--- src/rtl/blvidpack.sv ---
// blvidpack - downstream packer for the camera's 80-bit pixel stream.
// Each accepted 10-pixel word is tagged with start-of-line / start-of-frame,
// buffered in a FIFO and serialised as five 16-bit beats on ready/valid.
// Line/frame geometry and a sticky overflow flag are reported alongside.
//
// Ports:
//   clk, rst        pixel clock, asynchronous active-high reset
//   id[79:0]        pixel word, id[7:0] = pixel 0
//   wrl, wrf        word strobe (line) and frame-active level
//   ordy            downstream ready
//   od[15:0], oval  output beat and its valid
//   osol, osof      start of line / frame, only on beat 0 of the tagged word
//   oovf            sticky overflow, cleared on wrf rise
//   olinelen[7:0]   word count of the last completed line
//   onlines[10:0]   line count of the last completed frame
module blvidpack #(
  parameter int DEPTH = 16
) (
  input  logic        clk,
  input  logic        rst,
  input  logic [79:0] id,
  input  logic        wrl,
  input  logic        wrf,
  input  logic        ordy,
  output logic [15:0] od,
  output logic        oval,
  output logic        osol,
  output logic        osof,
  output logic        oovf,
  output logic [7:0]  olinelen,
  output logic [10:0] onlines
);

  localparam int AW = $clog2(DEPTH);
  localparam logic [AW-1:0] PTR_ONE  = {{(AW-1){1'b0}}, 1'b1};
  localparam logic [AW:0]   CNT_ONE  = {{AW{1'b0}}, 1'b1};
  localparam logic [AW:0]   FULL_CNT = {1'b1, {AW{1'b0}}};

  typedef enum logic {S_IDLE, S_SEND} state_t;

  function automatic logic [7:0] sat_inc8(input logic [7:0] v);
    return (v == 8'hFF) ? v : v + 8'd1;
  endfunction

  function automatic logic [10:0] sat_inc11(input logic [10:0] v);
    return (v == 11'h7FF) ? v : v + 11'd1;
  endfunction

  function automatic logic [15:0] beat_sel(input logic [81:0] e, input logic [2:0] b);
    case (b)
      3'd0:    return e[15:0];
      3'd1:    return e[31:16];
      3'd2:    return e[47:32];
      3'd3:    return e[63:48];
      default: return e[79:64];
    endcase
  endfunction

  // entry layout: [81] sof, [80] sol, [79:0] pixel word
  logic [81:0]   mem [DEPTH];
  logic [AW-1:0] wptr_q, wptr_d, rptr_q, rptr_d;
  logic [AW:0]   count_q, count_d;

  logic          wrl_q, wrf_q, in_line_q, in_line_d, in_frame_q, in_frame_d;
  logic          accept, wrl_fall, wrf_rise, wrf_fall, line_end;
  logic          vld_p0;
  logic [81:0]   ent_p0, wr_ent;
  logic          full, wr_en, drop, pop;
  logic [1:0]    pend_q, pend_d;
  logic          oovf_q, oovf_d;

  state_t        state_q, state_d;
  logic [2:0]    beat_q, beat_d;
  logic [81:0]   hold_q, hold_d;
  logic [15:0]   od_q, od_d;
  logic          oval_q, oval_d, osol_q, osol_d, osof_q, osof_d;

  logic [7:0]    wc_q, wc_d, linelen_q, linelen_d;
  logic [10:0]   lc_q, lc_d, nlines_q, nlines_d;

  assign accept   = wrl & wrf;
  assign wrl_fall = wrl_q & ~wrl;
  assign wrf_rise = wrf & ~wrf_q;
  assign wrf_fall = wrf_q & ~wrf;
  // using the registered wrf makes a line that ends with the frame still count
  assign line_end = wrl_fall & wrf_q;

  // in_line/in_frame remember that a word has already been taken in this run
  assign in_line_d  = wrl & (in_line_q | accept);
  assign in_frame_d = wrf & (in_frame_q | accept);

  // ---- stage p0 -> FIFO write ----
  assign full   = (count_q == FULL_CNT);
  assign wr_en  = vld_p0 & ~full;
  assign drop   = vld_p0 & full;
  assign wr_ent = {ent_p0[81:80] | pend_q, ent_p0[79:0]};

  always_comb begin
    pend_d = pend_q;
    if (drop)       pend_d = pend_q | ent_p0[81:80];
    else if (wr_en) pend_d = 2'b00;
    oovf_d = wrf_rise ? 1'b0 : oovf_q;
    if (drop) oovf_d = 1'b1;
  end

  // ---- FIFO -> serialiser ----
  always_comb begin
    state_d = state_q;
    beat_d  = beat_q;
    hold_d  = hold_q;
    oval_d  = oval_q;
    pop     = 1'b0;
    case (state_q)
      S_IDLE: begin
        if (count_q != '0) begin
          pop     = 1'b1;
          hold_d  = mem[rptr_q];
          beat_d  = 3'd0;
          oval_d  = 1'b1;
          state_d = S_SEND;
        end
      end
      default: begin
        if (ordy) begin
          if (beat_q == 3'd4) begin
            if (count_q != '0) begin
              pop    = 1'b1;
              hold_d = mem[rptr_q];
              beat_d = 3'd0;
            end else begin
              oval_d  = 1'b0;
              state_d = S_IDLE;
            end
          end else begin
            beat_d = beat_q + 3'd1;
          end
        end
      end
    endcase
    od_d   = oval_d ? beat_sel(hold_d, beat_d) : 16'd0;
    osol_d = oval_d & hold_d[80] & (beat_d == 3'd0);
    osof_d = oval_d & hold_d[81] & (beat_d == 3'd0);
  end

  always_comb begin
    wptr_d  = wr_en ? wptr_q + PTR_ONE : wptr_q;
    rptr_d  = pop ? rptr_q + PTR_ONE : rptr_q;
    count_d = count_q;
    case ({wr_en, pop})
      2'b10:   count_d = count_q + CNT_ONE;
      2'b01:   count_d = count_q - CNT_ONE;
      default: count_d = count_q;
    endcase
  end

  // ---- geometry counters ----
  always_comb begin
    wc_d      = wc_q;
    lc_d      = lc_q;
    linelen_d = linelen_q;
    nlines_d  = nlines_q;
    if (accept) wc_d = sat_inc8(wc_q);
    if (line_end) begin
      linelen_d = wc_q;
      lc_d      = sat_inc11(lc_q);
      wc_d      = 8'd0;
    end
    if (wrf_fall) nlines_d = line_end ? sat_inc11(lc_q) : lc_q;
    if (wrf_rise) begin
      lc_d = 11'd0;
      wc_d = accept ? 8'd1 : 8'd0;
    end
  end

  always_ff @(posedge clk or posedge rst) begin
    if (rst) begin
      wrl_q      <= 1'b0;
      wrf_q      <= 1'b0;
      in_line_q  <= 1'b0;
      in_frame_q <= 1'b0;
      vld_p0     <= 1'b0;
      pend_q     <= 2'b00;
      oovf_q     <= 1'b0;
      wptr_q     <= '0;
      rptr_q     <= '0;
      count_q    <= '0;
      state_q    <= S_IDLE;
      beat_q     <= 3'd0;
      od_q       <= 16'd0;
      oval_q     <= 1'b0;
      osol_q     <= 1'b0;
      osof_q     <= 1'b0;
      wc_q       <= 8'd0;
      lc_q       <= 11'd0;
      linelen_q  <= 8'd0;
      nlines_q   <= 11'd0;
    end else begin
      wrl_q      <= wrl;
      wrf_q      <= wrf;
      in_line_q  <= in_line_d;
      in_frame_q <= in_frame_d;
      vld_p0     <= accept;
      pend_q     <= pend_d;
      oovf_q     <= oovf_d;
      wptr_q     <= wptr_d;
      rptr_q     <= rptr_d;
      count_q    <= count_d;
      state_q    <= state_d;
      beat_q     <= beat_d;
      od_q       <= od_d;
      oval_q     <= oval_d;
      osol_q     <= osol_d;
      osof_q     <= osof_d;
      wc_q       <= wc_d;
      lc_q       <= lc_d;
      linelen_q  <= linelen_d;
      nlines_q   <= nlines_d;
    end
  end

  // ---- input -> stage p0 (tags computed against the pre-edge run state) ----
  always_ff @(posedge clk) begin
    ent_p0 <= {~in_frame_q, ~in_line_q, id};
    if (wr_en) mem[wptr_q] <= wr_ent;
    hold_q <= hold_d;
  end

  assign od       = od_q;
  assign oval     = oval_q;
  assign osol     = osol_q;
  assign osof     = osof_q;
  assign oovf     = oovf_q;
  assign olinelen = linelen_q;
  assign onlines  = nlines_q;

endmodule
--- config.mk ---
export PLATFORM = ihp-sg13g2
export DESIGN_NAME = blvidpack
export DESIGN_NICKNAME = d
export VERILOG_FILES = /design/src/rtl/blvidpack.sv
export SDC_FILE = /design/constraint.sdc
export NUM_CORES = 1
export LEC_CHECK = 0
export ABC_AREA = 1
export BUFFER_PORTS_ARGS = -buffer_cell sg13g2_buf_2
export CORE_MARGIN = 22
export CORE_UTILIZATION = 52
export CTS_BUF_LIST = sg13g2_buf_8 sg13g2_buf_16
export CTS_CLUSTER_SIZE = 7
export DETAILED_ROUTE_END_ITERATION = 16
export MAX_ROUTING_LAYER = Metal4
export PLACE_DENSITY = 0.7
export SKIP_CTS_REPAIR_TIMING = 1
export SLEW_MARGIN = 30
export SYNTH_ARGS = -nofsm -noshare
export SYNTH_HDL_FRONTEND = slang
export SYNTH_SLANG_ARGS = --single-unit
--- constraint.sdc ---
create_clock -name clk -period 2.4 [get_ports clk]
set_clock_uncertainty 0.15 [all_clocks]
set_input_delay 0.36 -clock clk [delete_from_list [all_inputs] [get_ports clk]]
set_output_delay 0.36 -clock clk [all_outputs]
set_load 0.05 [all_outputs]
After elaboration in Yosys (flattened, before gate mapping)
Memories as Yosys holds them, arrays and structs flattened.
Cells that the tools add are included.
{ "classes": {"add_sub_neg": 7, "n_eq_ne": 10, "n_mux": 37, "n_bitwise": 22, "n_reduce_logical": 7} }
{ "op_table": {"columns": ["op", "n"], "rows": [
  ["$mux W82", 4],
  ["$pmux W16 S4", 1],
  ["$mux W11", 3],
  ["$mux W8", 4],
  ["$mux W1", 17],
  ["$mux W16", 1],
  ["$and A1 B1 Y1", 13],
  ["$mux W3", 4],
  ["$add A11 B1 Y11 const B", 1],
  ["$eq A11 B11 Y1 const B", 1],
  ["$pmux W5 S2", 1],
  ["$add A4 B1 Y4 const B", 2],
  ["$add A8 B1 Y8 const B", 1],
  ["$eq A8 B8 Y1 const B", 1],
  ["$eq A3 B2 Y1 const B", 2],
  ["$not A1 Y1", 6],
  ["$reduce_bool A2 Y1", 3],
  ["$add A5 B1 Y5 const B", 1],
  ["$eq A5 B5 Y1 const B", 1],
  ["$reduce_bool A5 Y1", 1],
  ["$sub A5 B1 Y5 const B", 1],
  ["$mux W2", 2],
  ["$add A3 B1 Y3 const B", 1],
  ["$eq A3 B1 Y1 const B", 1],
  ["other kinds (9)", 10]
]} }
{ "totals": {"ff_bits": 246, "ramBits": 1312, "in_bits": 85, "out_inout_bits": 39, "elab_cells": 106, "mem_count": 1} }
{ "memory_table": {"columns": ["memory", "words", "word_bits", "rd", "rd_ports_with_merged_regs", "write_ports", "line_no", "rtl"], "rows": [
  ["mem", 16, 82, 1, 0, 1, "60", "logic [81:0] mem [DEPTH];"]
]} }

Logic depth before layout (Yosys ltp)
Gate-level depths: netlist of run 1.
{ "depth": {"depth_word": 8, "depth_mapped": 17, "depth_no_buf": 13} }

Worst setup path after synthesis of run 1
Ideal clock, no wire load.
{ "synth_path": {"path_type": "input to register", "from": "input wrl", "to": "register nlines_q[4] (netlist: onlines[4])", "setup_time_ps": 124, "arrival_ps": 1306, "required_time_ps": 2126, "path_slack_ps": 820, "cell_stages": 16, "n_path_buf": 3, "cell_sequence": "inv_2 nand3_1 buf_4 nor2b_2 buf_8 nand2_2 nor2_2 nand2_2 nor2_2 nand2_2 inv_2 nand2_2 buf_4 o21ai_1 inv_1 a21oi_1"} }
{ "synth_between": {"elab_chain_len": 4} }
{ "synth_rtl": {"columns": ["element", "line_no", "rtl"], "rows": [
  ["start, declared", "22", "input logic wrl,"],
  ["$not A1 Y1", "82", "assign wrl_fall = wrl_q & ~wrl;"],
  ["$and A1 B1 Y1", "82", null],
  ["$and A1 B1 Y1", "86", "assign line_end = wrl_fall & wrf_q;"],
  ["$mux W11", null, null],
  ["end signal, assigned", "217", "nlines_q <= nlines_d;"],
  ["end, declared", "79", "logic [10:0] lc_q, lc_d, nlines_q, nlines_d;"]
]} }
Every way passes these cells.
A chain may end at the register's enable or synchronous reset.

Final worst setup path of run 1
{ "layout_path": {"from": "register rptr_q[1]", "to": "register od_q[12] (netlist: od[12])"} }
{ "layout_between": {"elab_chain_len": 7} }
{ "layout_rtl": {"columns": ["element", "line_no", "rtl"], "rows": [
  ["start, declared", "61", "logic [AW-1:0] wptr_q, wptr_d, rptr_q, rptr_d;"],
  ["start signal, assigned", "206", "rptr_q <= rptr_d;"],
  ["$mem_v2 Z16 W82 *", null, null],
  ["$mux W82 *", "115, 126", null],
  ["$mux W82", "125", "if (beat_q == 3'd4) begin"],
  ["$mux W82", "124", "if (ordy) begin"],
  ["$mux W82 *", "113", "case (state_q)"],
  ["$pmux W16 S4 *", "50", "case (b)"],
  ["$mux W16 *", "140", "od_d = oval_d ? beat_sel(hold_d, beat_d) : 16'd0;"],
  ["net od_d[12]", "75", "logic [15:0] od_q, od_d;"],
  ["end signal, assigned", "189", "od_q <= 16'd0;"],
  ["end signal, assigned", "210", "od_q <= od_d;"],
  ["end, declared", "75", null]
]} }
Mark *: on every way through the listed nets, which the timed path passes. The rest lies on a longest branch.

==> results of run 1 <==
-- metrics by stage --
stage | power, W | hold WS (ns)
floorplan | 0.0676 | 0.0718
detailed placement | 0.0755 | 0.0860
global placement | 0.0747 | 0.0783
finish | 0.101 | 0.0932
global route | 0.105 | 0.0450
CTS | 0.100 | -0.318
-- power by group through the flow --
| stage | logic, W | registers (W) | clock network (W) |
|---|---|---|---|
| 6_report | 0.0235 | 0.0525 | 0.0247 |
| 5_1_grt | 0.0260 | 0.0532 | 0.0257 |
| 4_1_cts | 0.0230 | 0.0525 | 0.0248 |
| 3_5_place_dp | 0.0228 | 0.0527 | 0 |
| 3_3_place_gp | 0.0222 | 0.0525 | 0 |
| 2_1_floorplan | 0.0161 | 0.0515 | 0 |
-- layer usage --
layer   vias up  wire (um)
Metal2    28444     150000
Metal4        0      13600
Metal3     1889     139000
Metal5        -          0
Metal1    31317          -
-- Yosys cell counts (5+ instances only) --
master    instances  share of area (%)
o21ai_1        1226                8.4
nor3_1           39               0.27
buf_2           313                2.1
a21oi_1         516                3.5
nor2b_2          11               0.11
inv_1           412                1.7
buf_1           188                1.0
nor2_2           20               0.16
nand3_1         810                5.5
buf_8            44               0.78
nand2b_1        433                3.0
nor2_1          399                2.2
nand2_1        1834                 10
inv_2             5              0.027
nor2b_1          89               0.61
a22oi_1          13               0.11
buf_4           152                1.7
xnor2_1          11               0.12
nand2_2          10              0.082
and2_1           50               0.34
mux2_1           25               0.34
dfrbpq_1       1558                 58
-- how the worst max path moves through the flow --
stage	slack (ns)	to	start
floorplan	0.26	beat_q[0]	rst
global placement	0.05	od[12]	rptr_q[0]
detailed placement	0.02	od[3]	rptr_q[0]
CTS	-0.009	od[3]	rptr_q[0]
global route	0.008	od[5]	rptr_q[1]
finish	0.12	od[12]	rptr_q[1]
-- registers in the layout, summed over array words and instances (netlist names), 8 cells and up --
register / flops
lc_q: 11
mem: 1312
olinelen: 8
hold_q: 82
onlines: 11
od: 16
wc_q: 8
ent_p0: 82
-- cell type report --
class | count | share of cell area (%)
clock buffer | 274 | 7.72
inverter | 420 | 1.44
multi-input combinational | 5500 | 28.8
sequential | 1558 | 47.5
tie | 1476 | 6.67
timing repair buffer | 1394 | 7.81
-- cell families after synthesis --
kind of cell	count (synthesis)
other	1
xor gates and xnor gates	13
and+or+nand+nor	3705
AOI/OAI and AO/OA	1757
muxes	25
buffers and inverters	1118
DFF	1558
==> impl_metrics.ini, run 1 <==
[hold_path]
hold_class = flop to flop
hold_depth = 1
hold_path_end = ent_p0[80]
hold_start = in_line_q

[synth]
netlist_area_um2 = 132000
synthSimpleGateAreaFrac_pct = 22.4
postSynthCellCount = 8177
synth_xor_xnor_area_share_pct = 0.142
ys_types = 33
muxShareOfSynthArea_pct = 0.342
yosysWarnings = 1
synth_seq_area_share_pct = 57.6
syn_area_per_cell_um2 = 16.2
ys.flop_type = dfrbpq_1
synth-seq-cells = 1558
synth_comb_area_leader = simple AND/OR/NAND/NOR gates
synth-compound-area-share_pct = 12.1

[floorplanning]
core_um2 = 254000
die_h_um = 549
row_count = 133
tap_cells = 0
ioPinCount = 124
start_util_pct = 52.2
dieArea_um2 = 301000
dieWidth_um = 549

[worst_setup_path]
rr_endpoint = od[12]
worstPathRequired_ns = 2.58
crit_cells = 13
r2r-start = rptr_q[1]
start_kind = flop
cpMaxStageDelayCell = nand3_1
critical_path.most_common_cell = nand3_1
worstRegToRegCells = 13
worstSetupEndpointType = flop
rrSetupSlack_ns = 0.12
cp_num_buf_inv = 4
critPathTopFamily = simple AND/OR/NAND/NOR gates
cp_cell_sequence = inv_1 > buf_1 > buf_2 > buf_1 > nand3_1 > nand3_1 > nand3_1 > nand3_1 > nand2_1 > nor2_2 > nor2_1 > nor2b_1 > nor2b_2
crit_type = flop to flop
crit_path_max_incr_delay_ns = 0.27
cp.arrival_ns = 2.46
critPathMaxFanout = 8

[cells_and_area]
final_util_pct = 63.3
final_cell_mix = nand2_1, dfrbpq_1, tiehi, o21ai_1, buf_1
n_fill_cell = 12704
drive_gt1_share_pct = 6.91
nets = 10707
area_growth_pct = 21.3
register_area_um2 = 76300
final-instance-count-excl-fill = 10622
multiInputGateArea_um2 = 46300
fin_area_um2 = 161000
diodes = 0
final_common_cell = nand2_1

[timing]
timing.slew.headroom_pct = 83.1
period_share_pct = 94.8
fin_crit_ns = 2.28
max_slew.worst_pin.slew_ns = 0.423
finalHoldViolCount = 0
setup_viol = 0
setup-tns-final_ns = 0
drv_fanout = 1
maxSlewViolCount = 0
worst_slack_ns = 0.125
max_freq_ghz = 0.439
rsz0062_at_grt = no

[job]
cap_violations = 0

[clock_tree]
cts_htree_levels = 5
cts_buffers = 272
clk_pin_slew_ns = 0.02
root_buffer = buf_16
cts_sinks = 1558
clock_latency_ns = 0.45
tritoncts = built
clockBufferDepth = 4

[power_and_ir_drop]
vdd_drop_max_mv = 24.9
intPower_w = 0.0745
p_leak_nw = 6800
combPwrFrac_pct = 23.3
share_seq_of_total_power_pct = 52.2
netSwitchingFraction_pct = 26.0
p_switching_w = 0.0262
pwr-share-clk_pct = 24.5
power.density_nw_per_um2 = 627

[grt]
grt_usage_pct = 17.3
globalRouteOverflowTotal = 0
grt_max_degree = 17
grtUsagemetal2_pct = 29.6
use_metal4_pct = 0.265
grt_pass1_vias = 61849
grt_pass1_wl_um = 450000
grt.busiest_layer = Metal2
antenna_found_initial = 0
grtUsagemetal3_pct = 21.1

[placement]
dp.cells = 10266
io_buffers = 123
gp_congestion = 0.618
dp_hpwl_um = 230000
dp_slack_ns = 0.0192
placed_area_um2 = 147000

[routing]
drt-pass1-iter-count = 5
drtIter0Drc = 3675
routed_wl_um = 302000
drcViolationCount = 0
antenna_left = 0
vias = 61650
wl_per_cell_um = 28.4
viasPerCell = 5.80

[status]
violations = fanout limit
status = complete, but fails checks
No activity file was read; power rests on OpenSTA's default activity.
==> run 2, diff against run 1 <==
- CTS_BUF_LIST: sg13g2_buf_8 sg13g2_buf_16 -> sg13g2_buf_16
==> run 2 against run 1 <==
Effect of this change: the flow still finishes with violations (fanout limit); non-clock buffer count unchanged; first-iteration DRC count is essentially flat; combinational power hardly changed; flip-flop and latch count did not move; fmax rose by 0.17%; total power barely moved; design area hardly changed; sequential share of layout area hardly changed; count of clock-buffer cells in the layout fell by 1; core utilization is essentially flat; routed wire length about the same; die area unchanged; largest power group unchanged.
==> impl_metrics.ini, run 2 (synthesized netlist as in run 1, its figures left out) <==
[status]
status = complete, but fails checks
violations = fanout limit

[worst_setup_path]
critPathTopFamily = simple AND/OR/NAND/NOR gates
r2r-start = count_q[0]
crit_type = flop to flop
start_kind = flop
worstSetupEndpointType = flop
cp.arrival_ns = 2.45
worstSetupStartpoint = count_q[0]
crit_path_max_incr_delay_ns = 0.39
worstPathRequired_ns = 2.57
cp_num_buf_inv = 2
critPathMaxFanout = 8
cp_cell_sequence = nor2_2 > nand3_1 > nand2_1 > nor3_2 > nand2_1 > buf_1 > buf_1 > mux2_1
cpMaxStageDelayCell = nand2_1

[clock_tree]
clock_latency_ns = 0.45
cts_buffers = 272
cts_sinks = 1558
tritoncts = built
cts_htree_levels = 5
clockBufferDepth = 4
root_buffer = buf_16
clk_pin_slew_ns = 0.02

[timing]
drv_fanout = 1
setup_viol = 0
maxSlewViolCount = 0
rsz0062_at_grt = no
timing.slew.headroom_pct = 83.0
finalHoldViolCount = 0
max_freq_ghz = 0.440
max_slew.worst_pin.slew_ns = 0.425
fin_hold_ws_ns = 0.0932
fin_crit_ns = 2.27
period_share_pct = 94.6

[grt]
globalRouteOverflowTotal = 0
grt_max_degree = 17
grt_pass1_wl_um = 450000
grt_pass1_vias = 61849
antenna_found_initial = 0
grt_usage_pct = 17.3

[cells_and_area]
drive_gt1_share_pct = 6.91
area_growth_pct = 21.3
final_common_cell = nand2_1
largest_reg_flops = 1312
multiInputGateArea_um2 = 46300
final_cell_mix = nand2_1, dfrbpq_1, tiehi, o21ai_1, buf_1
reg.largest.list = mem x1312, ent_p0 x82, hold_q x82
register_area_um2 = 76300
final-instance-count-excl-fill = 10622
n_fill_cell = 12705
diodes = 0
nets = 10707
regMostFlops = mem

[floorplanning]
start_util_pct = 52.2
dieArea_um2 = 301000
die_h_um = 549
dieWidth_um = 549
ioPinCount = 124
tap_cells = 0
core_um2 = 254000
row_count = 133

[hold_path]
hold_class = flop to flop
hold_start = in_line_q

[placement]
gp_congestion = 0.618
dp.cells = 10266
dp_hpwl_um = 230000
io_buffers = 123

[routing]
drcViolationCount = 0
routed_wl_um = 302000
antenna_left = 0
viasPerCell = 5.80
vias = 61646
wl_per_cell_um = 28.4
drtIter0Drc = 3678
drt-pass1-iter-count = 5

[power_and_ir_drop]
total_power_w = 0.101
vdd_drop_max_mv = 25.0
p_leak_nw = 6800
power.density_nw_per_um2 = 627

[job]
cap_violations = 0
==> run 2: cell types whose count changed in the layout (fill, tap and decap cells not counted) <==
cell   before  now
inv_4       3    4
buf_8      41   40
==> run 2: layout make-up <==
cell class	count	share of cell area, %
inverters	420	1.44
repair buffers	1394	7.81
clock buffers	273	7.71
clock inverters	1	0.00678
multi-input cells	5500	28.8
flip-flops and latches	1558	47.5
tie cells	1476	6.67
==> run 2: power by group <==
| group | switching (W) | internal [W] | total [W] |
|---|---|---|---|
| combinational | 0.0145 | 0.00896 | 0.0235 |
| clock | 0.00818 | 0.0165 | 0.0247 |
| sequential | 0.00357 | 0.0490 | 0.0525 |
| total | 0.0262 | 0.0745 | 0.101 |
==> run 2: stage by stage <==
| stage | cell area (um2) | setup WS (ns) | util (%) | setup TNS [ns] |
|---|---|---|---|---|
| 2_1_floorplan | 143000 | 0.261 | - | 0 |
| 3_3_place_gp | 147000 | 0.0501 | 57.9 | 0 |
| 3_5_place_dp | 147000 | 0.0192 | 57.9 | 0 |
| 4_1_cts | 159000 | -0.00869 | 62.8 | -0.00869 |
| 5_1_grt | 161000 | 0.00774 | 63.3 | 0 |
| 6_report | 161000 | 0.129 | 63.3 | 0 |
==> run 2: worst paths after layout <==
| path | endpoint | slack [ns] | cells past startpoint |
|---|---|---|---|
| min | ent_p0[80] | 0.09 | 1 |
| max in group asynchronous | onlines[2] | 1.32 | 4 |
| min in group asynchronous | olinelen[0] | 0.40 | 3 |
| min reg2reg | ent_p0[80] | 0.09 | 1 |
| max | mem[4][80] | 0.13 | 8 |
| max reg2reg | mem[4][80] | 0.13 | 8 |
==> run 2: routing by layer <==
layer / up-vias / wire (um) / track usage (%)
Metal5: - / 0 / -
Metal4: 0 / 13400 / 0.265
Metal3: 1855 / 139000 / 21.1
Metal2: 28476 / 150000 / 29.6
Metal1: 31315 / - / -
